Note: the PDK is modified. The flow below ran on ASAP7 with modified .lib files, in which the cells' delays, pin capacitances and power were randomly rescaled. The results are therefore not those of the original ASAP7. The other PDK files (.lef, .gds, wire RC) are unchanged.

<file path="src/rtl/odbiornik_uart_pkg.sv">
// uart_pakiet: shared UART word length, default clocks per bit and receiver FSM states
package uart_pakiet;
  localparam int DLUGOSC_SLOWA = 8;
  localparam int CLK_NA_BIT_DOMYSLNY = 16;
  typedef enum logic [2:0] {BEZCZYNNY, START, DANE, STOP, CZEKAJ} stan_e;
endpackage

</file>
<file path="src/rtl/odbiornik_uart_if.sv">
// odbiornik_uart_if: receiver bus (master drives wejscie_odb in, slowo_odb/odebrano/blad_ramki/odbior out; slave is the consumer)
interface odbiornik_uart_if;
  import uart_pakiet::*;
  logic wejscie_odb;
  logic [DLUGOSC_SLOWA-1:0] slowo_odb;
  logic odebrano;
  logic blad_ramki;
  logic odbior;
  modport master (input wejscie_odb, output slowo_odb, odebrano, blad_ramki, odbior);
  modport slave (output wejscie_odb, input slowo_odb, odebrano, blad_ramki, odbior);
endinterface

</file>
<file path="src/rtl/odbiornik_uart_synchronizator_wej.sv">
// synchronizator_wej: 2-flop synchronizer, sync set-to-1 on RST (CLK, RST, d_i async in, q_o synced out)
module synchronizator_wej (
  input  logic CLK,
  input  logic RST,
  input  logic d_i,
  output logic q_o
);
  logic [1:0] sync_q;
  always_ff @(posedge CLK) sync_q <= RST ? 2'b11 : {sync_q[0], d_i};
  assign q_o = sync_q[1];
endmodule

</file>
<file path="src/rtl/odbiornik_uart.sv">
// odbiornik_uart: 8N1 UART receiver FSM (CLK, RST, bus: wejscie_odb in, slowo_odb/odebrano/blad_ramki/odbior out)
module odbiornik_uart
  import uart_pakiet::*;
#(
  parameter int CLK_NA_BIT = CLK_NA_BIT_DOMYSLNY
) (
  input logic CLK,
  input logic RST,
  odbiornik_uart_if.master bus
);
  localparam int H = CLK_NA_BIT / 2;
  localparam int LW = $clog2(CLK_NA_BIT);
  stan_e stan_q;
  logic [LW-1:0] lcz_q;
  logic [2:0] bit_q;
  logic [DLUGOSC_SLOWA-1:0] rej_q, slowo_q;
  logic odebrano_q, blad_q, odbior_q;
  logic rx_s, pol_startu, pol_bitu;
  synchronizator_wej u_sync (.CLK(CLK), .RST(RST), .d_i(bus.wejscie_odb), .q_o(rx_s));
  assign pol_startu = lcz_q == LW'(H - 1);
  assign pol_bitu = lcz_q == LW'(CLK_NA_BIT - 1);
  always_ff @(posedge CLK) begin
    if (RST) begin
      stan_q <= BEZCZYNNY;
      lcz_q <= '0;
      bit_q <= '0;
      rej_q <= '0;
      slowo_q <= '0;
      odebrano_q <= 1'b0;
      blad_q <= 1'b0;
      odbior_q <= 1'b0;
    end else begin
      odebrano_q <= 1'b0;
      blad_q <= 1'b0;
      lcz_q <= lcz_q + 1'b1;
      case (stan_q)
        BEZCZYNNY: if (!rx_s) begin
          stan_q <= START;
          lcz_q <= '0;
          odbior_q <= 1'b1;
        end
        START: if (pol_startu) begin
          stan_q <= rx_s ? BEZCZYNNY : DANE;
          odbior_q <= !rx_s;
          lcz_q <= '0;
          bit_q <= '0;
        end
        DANE: if (pol_bitu) begin
          lcz_q <= '0;
          rej_q <= {rx_s, rej_q[DLUGOSC_SLOWA-1:1]};
          bit_q <= bit_q + 1'b1;
          if (bit_q == 3'(DLUGOSC_SLOWA - 1)) stan_q <= STOP;
        end
        STOP: if (pol_bitu) begin
          lcz_q <= '0;
          stan_q <= rx_s ? BEZCZYNNY : CZEKAJ;
          odbior_q <= !rx_s;
          odebrano_q <= rx_s;
          blad_q <= !rx_s;
          if (rx_s) slowo_q <= rej_q;
        end
        CZEKAJ: if (rx_s) begin
          stan_q <= BEZCZYNNY;
          odbior_q <= 1'b0;
        end
        default: stan_q <= BEZCZYNNY;
      endcase
    end
  end
  assign bus.slowo_odb = slowo_q;
  assign bus.odebrano = odebrano_q;
  assign bus.blad_ramki = blad_q;
  assign bus.odbior = odbior_q;
endmodule

</file>
<file path="src/flat_wrapper.sv">
// flat-port wrapper written by rule: the top's interface ports become plain ports
module odbiornik_uart_flat import uart_pakiet::*;
#(
  parameter int CLK_NA_BIT = CLK_NA_BIT_DOMYSLNY
)
  (CLK, RST, bus_wejscie_odb, bus_slowo_odb, bus_odebrano, bus_blad_ramki, bus_odbior);
  odbiornik_uart_if bus_i ();
  input logic CLK;
  input logic RST;
  input wire logic [$bits(bus_i.wejscie_odb)-1:0] bus_wejscie_odb;
  output wire logic [$bits(bus_i.slowo_odb)-1:0] bus_slowo_odb;
  output wire logic [$bits(bus_i.odebrano)-1:0] bus_odebrano;
  output wire logic [$bits(bus_i.blad_ramki)-1:0] bus_blad_ramki;
  output wire logic [$bits(bus_i.odbior)-1:0] bus_odbior;
  assign bus_i.wejscie_odb = bus_wejscie_odb;
  assign bus_slowo_odb = bus_i.slowo_odb;
  assign bus_odebrano = bus_i.odebrano;
  assign bus_blad_ramki = bus_i.blad_ramki;
  assign bus_odbior = bus_i.odbior;
  odbiornik_uart #(.CLK_NA_BIT(CLK_NA_BIT)) u_core (.CLK(CLK), .RST(RST), .bus(bus_i));
endmodule
</file>
<file path="config.mk">
export PLATFORM = asap7
export DESIGN_NAME = odbiornik_uart_flat
export DESIGN_NICKNAME = d
export VERILOG_FILES = /design/src/rtl/odbiornik_uart_pkg.sv /design/src/rtl/odbiornik_uart_if.sv /design/src/rtl/odbiornik_uart_synchronizator_wej.sv /design/src/rtl/odbiornik_uart.sv /design/src/flat_wrapper.sv
export SDC_FILE = /design/constraint.sdc
export NUM_CORES = 1
export LEC_CHECK = 0
export ABC_CLOCK_PERIOD_IN_PS = 235
export BUFFER_PORTS_ARGS = -buffer_cell BUFx4_ASAP7_75t_R
export CORE_MARGIN = 1
export CORE_UTILIZATION = 53
export CORNER = TC
export CTS_CLUSTER_DIAMETER = 8
export DETAILED_ROUTE_END_ITERATION = 10
export PLACE_DENSITY = 0.76
export SYNTH_ARGS = -nofsm -noshare
export SYNTH_HDL_FRONTEND = slang
export SYNTH_SLANG_ARGS = --single-unit
export TC_NLDM_LIB_FILES = /design/modified/asap7sc7p5t_AO_RVT_TT_nldm_211120.lib /design/modified/asap7sc7p5t_INVBUF_RVT_TT_nldm_220122.lib /design/modified/asap7sc7p5t_OA_RVT_TT_nldm_211120.lib /design/modified/asap7sc7p5t_SIMPLE_RVT_TT_nldm_211120.lib /design/modified/asap7sc7p5t_SEQ_RVT_TT_nldm_220123.lib
</file>
<file path="constraint.sdc">
# times in ps, capacitances in fF
create_clock -name CLK -period 235 [get_ports CLK]
set_clock_uncertainty 20 [all_clocks]
set_input_delay 47 -clock CLK [delete_from_list [all_inputs] [get_ports CLK]]
set_output_delay 47 -clock CLK [all_outputs]
set_load 5 [all_outputs]
</file>
<file path="asap7_excerpts/config.mk">
# Excerpt of asap7/config.mk
# A value set with ?= is a default, which the design's own settings replace.
export DONT_USE_CELLS          = *x1p*_ASAP7* *xp*_ASAP7*
export DONT_USE_CELLS          += SDF* ICG*
export PLACE_DENSITY ?= 0.60
export MIN_ROUTING_LAYER       ?= M2
export MIN_CLK_ROUTING_LAYER   ?= M4
export MAX_ROUTING_LAYER       ?= M7
</file>
<file path="asap7_excerpts/tech.lef">
# Excerpt of asap7/lef/asap7_tech_1x_201209.lef
LAYER M1
  TYPE ROUTING ;
  DIRECTION VERTICAL ;
  PITCH 0.036 ;
  WIDTH 0.018 ;
END M1
LAYER M2
  TYPE ROUTING ;
  DIRECTION HORIZONTAL ;
  WIDTH 0.018 ;
  PITCH 0.045 0.036 ;
END M2
LAYER M3
  TYPE ROUTING ;
  DIRECTION VERTICAL ;
  PITCH 0.036 ;
  WIDTH 0.018 ;
END M3
LAYER M4
  TYPE ROUTING ;
  DIRECTION HORIZONTAL ;
  PITCH 0.048 ;
  WIDTH 0.024 ;
END M4
LAYER M5
  TYPE ROUTING ;
  DIRECTION VERTICAL ;
  PITCH 0.048 ;
  WIDTH 0.024 ;
END M5
LAYER M6
  TYPE ROUTING ;
  DIRECTION HORIZONTAL ;
  PITCH 0.064 ;
  WIDTH 0.032 ;
END M6
LAYER M7
  TYPE ROUTING ;
  DIRECTION VERTICAL ;
  PITCH 0.064 ;
  WIDTH 0.032 ;
  TYPE ROUTING ;
  DIRECTION VERTICAL ;
END M7
# Excerpt of asap7/lef/asap7sc7p5t_28_R_1x_220121a.lef
SITE asap7sc7p5t
  CLASS CORE ;
  SIZE 0.054 BY 0.270 ;
END asap7sc7p5t
</file>
<file path="asap7_excerpts/setRC.tcl">
# Excerpt of asap7/setRC.tcl
# Resistance in kohm and capacitance in fF, per um of wire. Final timing uses extracted values instead.
set_layer_rc -layer M2 -resistance 4.62311E-02 -capacitance 1.84542E-01
set_layer_rc -layer M3 -resistance 3.63251E-02 -capacitance 1.53955E-01
set_layer_rc -layer M4 -resistance 2.03083E-02 -capacitance 1.89434E-01
set_layer_rc -layer M5 -resistance 1.93005E-02 -capacitance 1.71593E-01
set_layer_rc -layer M6 -resistance 1.18619E-02 -capacitance 1.76146E-01
set_layer_rc -layer M7 -resistance 1.25311E-02 -capacitance 1.47030E-01
set_wire_rc -signal -resistance 3.23151E-02 -capacitance 1.73323E-01
set_wire_rc -clock -resistance 5.13971E-02 -capacitance 1.44549E-01
</file>
<file path="asap7_excerpts/modified/cells.lib">
/* modified .lib (not the original values) */
/* Excerpt of the modified library that the flow read. It holds, for a selection of cell families,
   the type with the most total area after synthesis. Some cells of the worst setup path after
   layout are included. Delay tables are given for some arcs of that path, cut to the rows and
   columns near its slews and loads. Of an arc's conditions, only those that set its delay on the
   path are kept. The other tables are samples, cut to their first index points. All files have the
   units and conditions of the first. Other cells, attributes and tables are omitted. */
/* /design/modified/asap7sc7p5t_AO_RVT_TT_nldm_211120.lib (modified) */
library (asap7sc7p5t_AO_RVT_TT_nldm_211120) {
  delay_model : table_lookup;
  capacitive_load_unit (1,ff);
  leakage_power_unit : "1pW";
  time_unit : "1ps";
  voltage_unit : "1V";
  nom_voltage : 0.7;
  lu_table_template (delay_template_7x7_x1) {
    variable_1 : input_net_transition;
    variable_2 : total_output_net_capacitance;
  }
  cell (AO32x1_ASAP7_75t_R) {
    area : 0.11664;
    leakage_power () {
      value : 159.39;
    }
    pin (Y) {
      direction : output;
      function : "(A1 * A2 * A3) + (B1 * B2)";
      timing () {
        related_pin : "A1";
        timing_sense : positive_unate;
        timing_type : combinational;
        cell_rise (delay_template_7x7_x1) {
          index_1 ("5, 10, 20");
          index_2 ("0.72, 1.44");
          values ( \
            "17.6554, 20.5836", \
            "18.6872, 21.6582", \
            "21.1351, 24.0982" \
          );
        }
      }
    }
    pin (A1) {
      direction : input;
      capacitance : 0.597855;
    }
    pin (A2) {
      direction : input;
      capacitance : 0.496078;
    }
    pin (A3) {
      direction : input;
      capacitance : 0.553739;
    }
    pin (B1) {
      direction : input;
      capacitance : 0.527231;
    }
    pin (B2) {
      direction : input;
      capacitance : 0.477348;
    }
  }
}
/* /design/modified/asap7sc7p5t_INVBUF_RVT_TT_nldm_220122.lib (modified) */
library (asap7sc7p5t_INVBUF_RVT_TT_nldm_211120) {
  lu_table_template (delay_template_7x7_x1) {
    variable_1 : input_net_transition;
    variable_2 : total_output_net_capacitance;
  }
  power_lut_template (power_template_7x7_x1) {
    variable_1 : input_transition_time;
    variable_2 : total_output_net_capacitance;
  }
  cell (BUFx2_ASAP7_75t_R) {
    area : 0.0729;
    leakage_power () {
      value : 221.01;
    }
    pin (Y) {
      direction : output;
      function : "A";
    }
    pin (A) {
      direction : input;
      capacitance : 0.625106;
    }
  }
  cell (BUFx6f_ASAP7_75t_R) {
    area : 0.1458;
    pin (Y) {
      direction : output;
      function : "A";
      timing () {
        related_pin : "A";
        timing_sense : positive_unate;
        timing_type : combinational;
        cell_fall (delay_template_7x7_x1) {
          index_1 ("20, 40");
          index_2 ("5.76, 11.52, 23.04");
          values ( \
            "17.844, 20.7075, 25.8037", \
            "22.4977, 25.4608, 30.5987" \
          );
        }
      }
    }
    pin (A) {
      direction : input;
      capacitance : 1.40736;
    }
  }
  cell (INVx1_ASAP7_75t_R) {
    area : 0.04374;
    leakage_power () {
      value : 40.927;
    }
    pin (Y) {
      direction : output;
      function : "!A";
      timing () {
        related_pin : "A";
        timing_sense : negative_unate;
        timing_type : combinational;
        cell_rise (delay_template_7x7_x1) {
          index_1 ("5, 10, 20");
          index_2 ("0.72, 1.44, 2.88");
          values ( \
            "7.45972, 10.6286, 16.8215", \
            "9.39531, 12.5452, 18.6979", \
            "12.5207, 16.4901, 22.8578" \
          );
        }
      }
      internal_power () {
        related_pin : "A";
        rise_power (power_template_7x7_x1) {
          index_1 ("5, 10, 20");
          index_2 ("0.72, 1.44, 2.88");
          values ( \
            "0.100908, 0.103548, 0.105332", \
            "0.0964767, 0.0989675, 0.0997303", \
            "0.0949229, 0.0964975, 0.0996274" \
          );
        }
      }
    }
    pin (A) {
      direction : input;
      capacitance : 0.892696;
    }
  }
}
/* /design/modified/asap7sc7p5t_OA_RVT_TT_nldm_211120.lib (modified) */
library (asap7sc7p5t_OA_RVT_TT_nldm_211120) {
  lu_table_template (delay_template_7x7_x1) {
    variable_1 : input_net_transition;
    variable_2 : total_output_net_capacitance;
  }
  power_lut_template (power_template_7x7_x1) {
    variable_1 : input_transition_time;
    variable_2 : total_output_net_capacitance;
  }
  cell (OA211x2_ASAP7_75t_R) {
    area : 0.11664;
    leakage_power () {
      value : 218.655;
    }
    pin (Y) {
      direction : output;
      function : "(A1 * B * C) + (A2 * B * C)";
      timing () {
        related_pin : "B";
        timing_sense : positive_unate;
        timing_type : combinational;
        when : "(A1 * A2 * C)";
        cell_fall (delay_template_7x7_x1) {
          index_1 ("5, 10, 20");
          index_2 ("1.44, 2.88, 5.76");
          values ( \
            "27.0193, 30.1063, 35.0559", \
            "28.3633, 31.4761, 36.3966", \
            "30.9046, 34.0024, 38.9562" \
          );
        }
      }
      internal_power () {
        related_pin : "C";
        when : "(!A1 * A2 * B)";
        rise_power (power_template_7x7_x1) {
          index_1 ("5, 10, 20");
          index_2 ("1.44, 2.88");
          values ( \
            "0.197047, 0.20352", \
            "0.194983, 0.201601", \
            "0.193513, 0.199624" \
          );
        }
      }
    }
    pin (A1) {
      direction : input;
      capacitance : 0.492973;
    }
    pin (A2) {
      direction : input;
      capacitance : 0.522077;
    }
    pin (B) {
      direction : input;
      capacitance : 0.39775;
    }
    pin (C) {
      direction : input;
      capacitance : 0.408499;
    }
  }
}
/* /design/modified/asap7sc7p5t_SIMPLE_RVT_TT_nldm_211120.lib (modified) */
library (asap7sc7p5t_SIMPLE_RVT_TT_nldm_211120) {
  lu_table_template (delay_template_7x7_x1) {
    variable_1 : input_net_transition;
    variable_2 : total_output_net_capacitance;
  }
  cell (AND4x1_ASAP7_75t_R) {
    area : 0.10206;
    leakage_power () {
      value : 154.775;
    }
    pin (Y) {
      direction : output;
      function : "(A * B * C * D)";
      timing () {
        related_pin : "A";
        timing_sense : positive_unate;
        timing_type : combinational;
        cell_rise (delay_template_7x7_x1) {
          index_1 ("5, 10, 20");
          index_2 ("0.72, 1.44, 2.88");
          values ( \
            "20.8688, 24.1375, 29.6688", \
            "21.7632, 25.0599, 30.5505", \
            "23.8339, 27.0991, 32.6117" \
          );
        }
      }
    }
    pin (A) {
      direction : input;
      capacitance : 0.701652;
    }
    pin (B) {
      direction : input;
      capacitance : 0.651975;
    }
    pin (C) {
      direction : input;
      capacitance : 0.648179;
    }
    pin (D) {
      direction : input;
      capacitance : 0.669979;
    }
  }
  cell (NAND2x1_ASAP7_75t_R) {
    area : 0.08748;
    leakage_power () {
      value : 104.008;
    }
    pin (Y) {
      direction : output;
      function : "(!A) + (!B)";
      timing () {
        related_pin : "A";
        timing_sense : negative_unate;
        timing_type : combinational;
        cell_rise (delay_template_7x7_x1) {
          index_1 ("5, 10, 20");
          index_2 ("0.72, 1.44, 2.88");
          values ( \
            "13.594, 17.4771, 25.0509", \
            "15.8412, 19.8517, 27.4002", \
            "20.6334, 24.5684, 32.2104" \
          );
        }
      }
    }
    pin (A) {
      direction : input;
      capacitance : 1.04959;
    }
    pin (B) {
      direction : input;
      capacitance : 1.04975;
    }
  }
  cell (NOR2x1_ASAP7_75t_R) {
    area : 0.08748;
    leakage_power () {
      value : 65.6502;
    }
    pin (Y) {
      direction : output;
      function : "(!A * !B)";
      timing () {
        related_pin : "A";
        timing_sense : negative_unate;
        timing_type : combinational;
        cell_rise (delay_template_7x7_x1) {
          index_1 ("5, 10");
          index_2 ("0.72, 1.44, 2.88");
          values ( \
            "7.97669, 10.388, 15.1384", \
            "9.26898, 11.6994, 16.4744" \
          );
        }
      }
    }
    pin (A) {
      direction : input;
      capacitance : 1.36185;
    }
    pin (B) {
      direction : input;
      capacitance : 1.38336;
    }
  }
  cell (OR2x2_ASAP7_75t_R) {
    area : 0.08748;
    leakage_power () {
      value : 142.677;
    }
    pin (Y) {
      direction : output;
      function : "(A) + (B)";
    }
    pin (A) {
      direction : input;
      capacitance : 0.694202;
    }
    pin (B) {
      direction : input;
      capacitance : 0.713447;
    }
  }
  cell (OR4x2_ASAP7_75t_R) {
    area : 0.11664;
    pin (Y) {
      direction : output;
      function : "(A) + (B) + (C) + (D)";
      timing () {
        related_pin : "D";
        timing_sense : positive_unate;
        timing_type : combinational;
        cell_fall (delay_template_7x7_x1) {
          index_1 ("20, 40, 80");
          index_2 ("1.44, 2.88");
          values ( \
            "43.0281, 47.213", \
            "46.0207, 50.2165", \
            "50.9973, 55.2724" \
          );
        }
      }
    }
    pin (A) {
      direction : input;
      capacitance : 0.814125;
    }
    pin (B) {
      direction : input;
      capacitance : 0.75566;
    }
    pin (C) {
      direction : input;
      capacitance : 0.751204;
    }
    pin (D) {
      direction : input;
      capacitance : 0.775061;
    }
  }
  cell (XOR2x2_ASAP7_75t_R) {
    area : 0.16038;
    leakage_power () {
      value : 220.151;
    }
    pin (Y) {
      direction : output;
      function : "(A * !B) + (!A * B)";
      timing () {
        related_pin : "A";
        timing_sense : positive_unate;
        timing_type : combinational;
        when : "!B";
        cell_rise (delay_template_7x7_x1) {
          index_1 ("5, 10, 20");
          index_2 ("1.44, 2.88, 5.76");
          values ( \
            "19.4857, 22.7904, 28.4541", \
            "20.5062, 23.8086, 29.4722", \
            "22.3982, 25.6853, 31.3291" \
          );
        }
      }
    }
    pin (A) {
      direction : input;
      capacitance : 0.874795;
    }
    pin (B) {
      direction : input;
      capacitance : 0.923429;
    }
  }
}
/* /design/modified/asap7sc7p5t_SEQ_RVT_TT_nldm_220123.lib (modified) */
library (asap7sc7p5t_SEQ_RVT_TT_nldm_220123) {
  lu_table_template (delay_template_7x7) {
    variable_1 : input_net_transition;
    variable_2 : total_output_net_capacitance;
  }
  power_lut_template (passive_power_template_7x1) {
    variable_1 : input_transition_time;
  }
  cell (DFFHQNx1_ASAP7_75t_R) {
    area : 0.2916;
    leakage_power () {
      value : 190.682;
    }
    pin (QN) {
      direction : output;
      function : "IQN";
      timing () {
        related_pin : "CLK";
        timing_sense : non_unate;
        timing_type : rising_edge;
        cell_fall (delay_template_7x7) {
          index_1 ("20, 40");
          index_2 ("1.44, 2.88");
          values ( \
            "47.8499, 55.0007", \
            "52.6913, 59.8406" \
          );
        }
      }
    }
    pin (CLK) {
      direction : input;
      capacitance : 0.669378;
      internal_power () {
        when : "(!D * !QN)";
        fall_power (passive_power_template_7x1) {
          index_1 ("5, 10");
          values ( \
            "0.659913, 0.655966" \
          );
        }
      }
    }
    pin (D) {
      direction : input;
      capacitance : 0.787939;
    }
    ff (IQN,IQNN) {
      clocked_on : "CLK";
      next_state : "!D";
    }
  }
}
</file>
The following results are with the modified .lib, not the original.
# [The excerpt's cells in the synthesized netlist]
[synth_cells_by_type] cell_type="DFFHQNx1" count=31 total_area_um2=9.040
[synth_cells_by_type] cell_type="OA211x2" count=17 total_area_um2=1.983
[synth_cells_by_type] cell_type="INVx1" count=28 total_area_um2=1.225
[synth_cells_by_type] cell_type="NAND2x1" count=14 total_area_um2=1.225
[synth_cells_by_type] cell_type="OR2x2" count=9 total_area_um2=0.787
[synth_cells_by_type] cell_type="AND4x1" count=6 total_area_um2=0.612
[synth_cells_by_type] cell_type="NOR2x1" count=7 total_area_um2=0.612
[synth_cells_by_type] cell_type="XOR2x2" count=3 total_area_um2=0.481
[synth_cells_by_type] cell_type="BUFx2" count=5 total_area_um2=0.364
[synth_cells_by_type] cell_type="AO32x1" count=3 total_area_um2=0.350
[synth_cells_by_type] cell_type="BUFx6f" count=1 total_area_um2=0.146
[synth_cells_by_type] cell_type="OR4x2" count=1 total_area_um2=0.117
[synth_cells_by_type] cell_type="other types (15)" count=34 total_area_um2=3.616
[synth_cells_by_type] cell_type="total" count=159 total_area_um2=20.558

# [Cell delays on the worst setup path of the routed design]
# Loads are pin plus wire capacitance. Wire resistance can move a delay away from a plain table lookup.
[layout_launch] path_kind="register to register" launch_clock_arrival_ps=40.2
[layout_path_arcs] cell_type="DFFHQNx1" pins="CLK -> QN" edges="rise -> fall" wire_delay_in_ps=0.0 input_transition_ps=27.4 fanout=2 load_fF=1.76 cell_delay_ps=51.2 out_arrival_ps=91.4
[layout_path_arcs] cell_type="OR4x2" pins="D -> Y" edges="fall -> fall" wire_delay_in_ps=0.1 input_transition_ps=23.8 fanout=2 load_fF=2.48 cell_delay_ps=46.5 out_arrival_ps=138.0
[layout_path_arcs] cell_type="OR5x1" pins="D -> Y" edges="fall -> fall" wire_delay_in_ps=0.3 input_transition_ps=18.9 fanout=1 load_fF=1.63 cell_delay_ps=47.2 out_arrival_ps=185.6
[layout_path_arcs] cell_type="BUFx6f" pins="A -> Y" edges="fall -> fall" wire_delay_in_ps=0.2 input_transition_ps=20.7 fanout=10 load_fF=9.31 cell_delay_ps=19.1 out_arrival_ps=204.8
[layout_path_arcs] cell_type="OR2x2" pins="B -> Y" edges="fall -> fall" wire_delay_in_ps=1.9 input_transition_ps=14.0 fanout=1 load_fF=0.44 cell_delay_ps=20.5 out_arrival_ps=227.1
[layout_path_arcs] cell_type="OA211x2" pins="B -> Y" edges="fall -> fall" wire_delay_in_ps=0.0 input_transition_ps=6.9 fanout=1 load_fF=1.05 cell_delay_ps=26.7 out_arrival_ps=253.8
[layout_capture] t_arrival_ps=254.0 t_required_ps=252.9 setup_slack_ps=-1.1

The following results are with the modified .lib, not the original.
==> results.cfg <==
[placement]
dp_hpwl_um = 249
placed_cell_area_sq_um = 24.0
portBuffers = 13
dp_cells = 224
pre_cts_slack_ps = 2.03
gp_congestion = 0.485

[pwr]
p_switching_w = 0.000119
power_frac_seq_pct = 50.3
vdd_ir_drop_max_v = 0.00462
p_int_w = 0.000268
p_sw_share_pct = 30.7
power_density_mw_per_mm2 = 15200
clockPowerShare_pct = 28.3
power_w = 0.000387
combPwrFrac_pct = 21.4
leakage_nw = 33.0

[routing]
wl_per_cell_um = 1.45
drtAntennaViolNets = 0
avgViaCountPerCell = 6.05
wirelength_um = 343
first_pass_iters = 4
drc = 0
drt_iter0_drc = 33
vias = 1433

[critical_path]
path_cells = OR4x2, OR5x1, BUFx6f, OR2x2, OA211x2
cp.required_ps = 253
end_kind = flip-flop
cp_top_family = simple AND/OR/NAND/NOR gates
timing.critical_path.buf_inv = 1
r2r_start = u_core.lcz_q[2]
critPathKind = reg -> reg
cpPeakStageDelay_ps = 51
cp_slowest_cell = DFFHQNx1
start_kind = flip-flop
arrival_ps = 254
crit_start = u_core.lcz_q[2]
path_max_fanout = 10

[flow_run]
drv_cap = 0

[global_route]
gr-total-overflow = 0
grt_start_max_net_pins = 18
grt_pass1_vias = 1291
groute.usage.overall_pct = 6.65
grt_first_pass_wirelength_um = 566

[synthesis]
yosysWarnings = 1
yosysTopAreaCell = DFFHQNx1
synthDistinctLibCells = 27
synth.net_count = 162
synth_seq_cells = 31
avgSynthCellArea_sq_um = 0.129
synth_area_leaders = DFFHQNx1 44%, OA211x2 9.6%, INVx1 6.0%, NAND2x1 6.0%, OR2x2 3.8%
synth_area_sq_um = 20.6
seq_area_frac_synth_pct = 44.0
syn_inst = 159
synth_top_area_share_pct = 44.0

[timing]
setup_slack_ps = -1.07
min_period_over_period_pct = 100
setup_viol = 3
fin_crit_ps = 236
drv_slew = 0
finalHoldViolCount = 0
holdWs_ps = 3.55
max-slew-margin-rel_pct = 79.4
rsz0062_at_grt = yes
worst_pin_slew_ps = 66.0
fmaxAchievable_mhz = 4240

[clock_network]
clk_path_buf_depth = 2
cts_tree = done
hold_buffers = 0
htreeDepth = 2
cts_buffers = 5
path_clk_slew_ps = 27
cts.sinks = 31
cts-root-buf = BUFx2
clock_latency_ps = 41

[cells_and_area]
final_common_cell = DFFHQNx1
diodes = 0
most-common-layout-cells = 31 x DFFHQNx1, 28 x INVx1, 18 x BUFx3
stdcell_count = 237
final_cell_area_sq_um = 25.4
drive_gt1_share_pct = 42.5
fillerInstances = 198
multi_input_area_sq_um = 9.62
seqCellArea_sq_um = 9.04
fin_nets = 195
areaGrowthSynthToFinish_pct = 23.5

[worst_hold_path]
min_from = RST
hp-class = in -> reg

[status]
status = complete, but fails checks
violations = negative setup slack

[die]
die_area_sq_um = 67.7
core_area_sq_um = 36.6
die-width_um = 8.23
initial_utilization_pct = 56.2
die_h_um = 8.23
row_count = 22
io_pins = 14
[worst paths after layout]
check                            endpoint  slack, ps  cells past startpoint
setup / recovery  u_core.bus.slowo_odb[6]         -1                      5
hold / removal            u_core.bit_q[0]          4                      2
setup reg to reg  u_core.bus.slowo_odb[6]         -1                      5
hold reg to reg   u_core.u_sync.sync_q[1]         24                      1
[worst reg2reg max path, delay by kind of cell (launching register included)]
kind                   cells  stage delay (ps)
buffers and inverters      1               19
AND/OR/NAND/NOR            3              116
flip-flops                 1               51
AO/OA/AOI/OAI              1               27
[cell families (layout without fill, tap and decap cells)]
group / Yosys count / after routing / synth area share (%)
simple gates: 58 / 58 / 25.9
buf+inv: 37 / 71 / 9.86
xor+xnor: 3 / 3 / 2.34
compound gates: 30 / 30 / 17.9
flops: 31 / 31 / 44.0
[synthesized netlist by cell type]
| library cell | n |
|---|---|
| AO221x1 | 2 |
| AND3x1 | 5 |
| BUFx3 | 2 |
| OA21x2 | 1 |
| BUFx6f | 1 |
| BUFx2 | 5 |
| AOI21x1 | 1 |
| OR3x1 | 6 |
| OA211x2 | 17 |
| OAI21x1 | 1 |
| NOR3x1 | 1 |
| AOI211x1 | 2 |
| BUFx4f | 1 |
| AO32x1 | 3 |
| AOI221x1 | 1 |
| OR4x1 | 2 |
| OR2x2 | 9 |
| AO21x1 | 2 |
| OR5x1 | 1 |
| XOR2x2 | 3 |
| NAND2x1 | 14 |
| INVx1 | 28 |
| NOR2x1 | 7 |
| AND2x2 | 6 |
| DFFHQNx1 | 31 |
| AND4x1 | 6 |
| OR4x2 | 1 |
[layout make-up]
| type | instances | share of cell area, % |
|---|---|---|
| flip-flops and latches | 31 | 35.6 |
| multi-input cells | 91 | 37.9 |
| well taps | 44 | 5.05 |
| inverters | 28 | 4.82 |
| clock buffers | 8 | 2.99 |
| repair buffers | 35 | 13.6 |
[stage by stage]
stage / utilization (%) / TNS [ps]
2_1_floorplan: - / -90.9
3_3_place_gp: 65.7 / 0
3_5_place_dp: 65.7 / 0
4_1_cts: 68.3 / -2.34
5_1_grt: 69.4 / -23.0
6_report: 69.4 / -1.81
[timing repair]
| action | in CTS | in global routing |
|---|---|---|
| setup buffers | 2 | 3 |
| pin swaps | 0 | 2 |
| endpoints found under the setup margin | 6 | 11 |
| gates resized for setup | 0 | 3 |
[registers in the layout (all words and copies together), names as in the netlist]
register / cells
u_core.bus.odebrano: 1
u_core.stan_q: 3
u_core.u_sync.sync_q: 2
u_core.rej_q: 8
u_core.bus.blad_ramki: 1
u_core.lcz_q: 4
u_core.bus.slowo_odb: 8
u_core.bit_q: 3
u_core.bus.odbior: 1
[per-layer routing]
metal | global-route usage [%] | wire (um) | up-vias
M1 | - | - | 599
M2 | 14.5 | 135 | 760
M3 | 12.3 | 168 | 62
M4 | 2.58 | 28 | 12
M5 | 3.41 | 10 | 0
M6 | 0 | 0 | 0
M7 | 0 | 0 | -
[power groups by stage]
stage                     clock network (W)  logic (W)  registers, W
after global placement                    0  0.0000789      0.000202
final                              0.000109  0.0000829      0.000194
after floorplan                           0  0.0000639      0.000203
after CTS                          0.000111  0.0000813      0.000194
after detailed placement                  0  0.0000801      0.000202
after global routing               0.000116  0.0000858      0.000195
No activity file was read; power rests on OpenSTA's default activity.
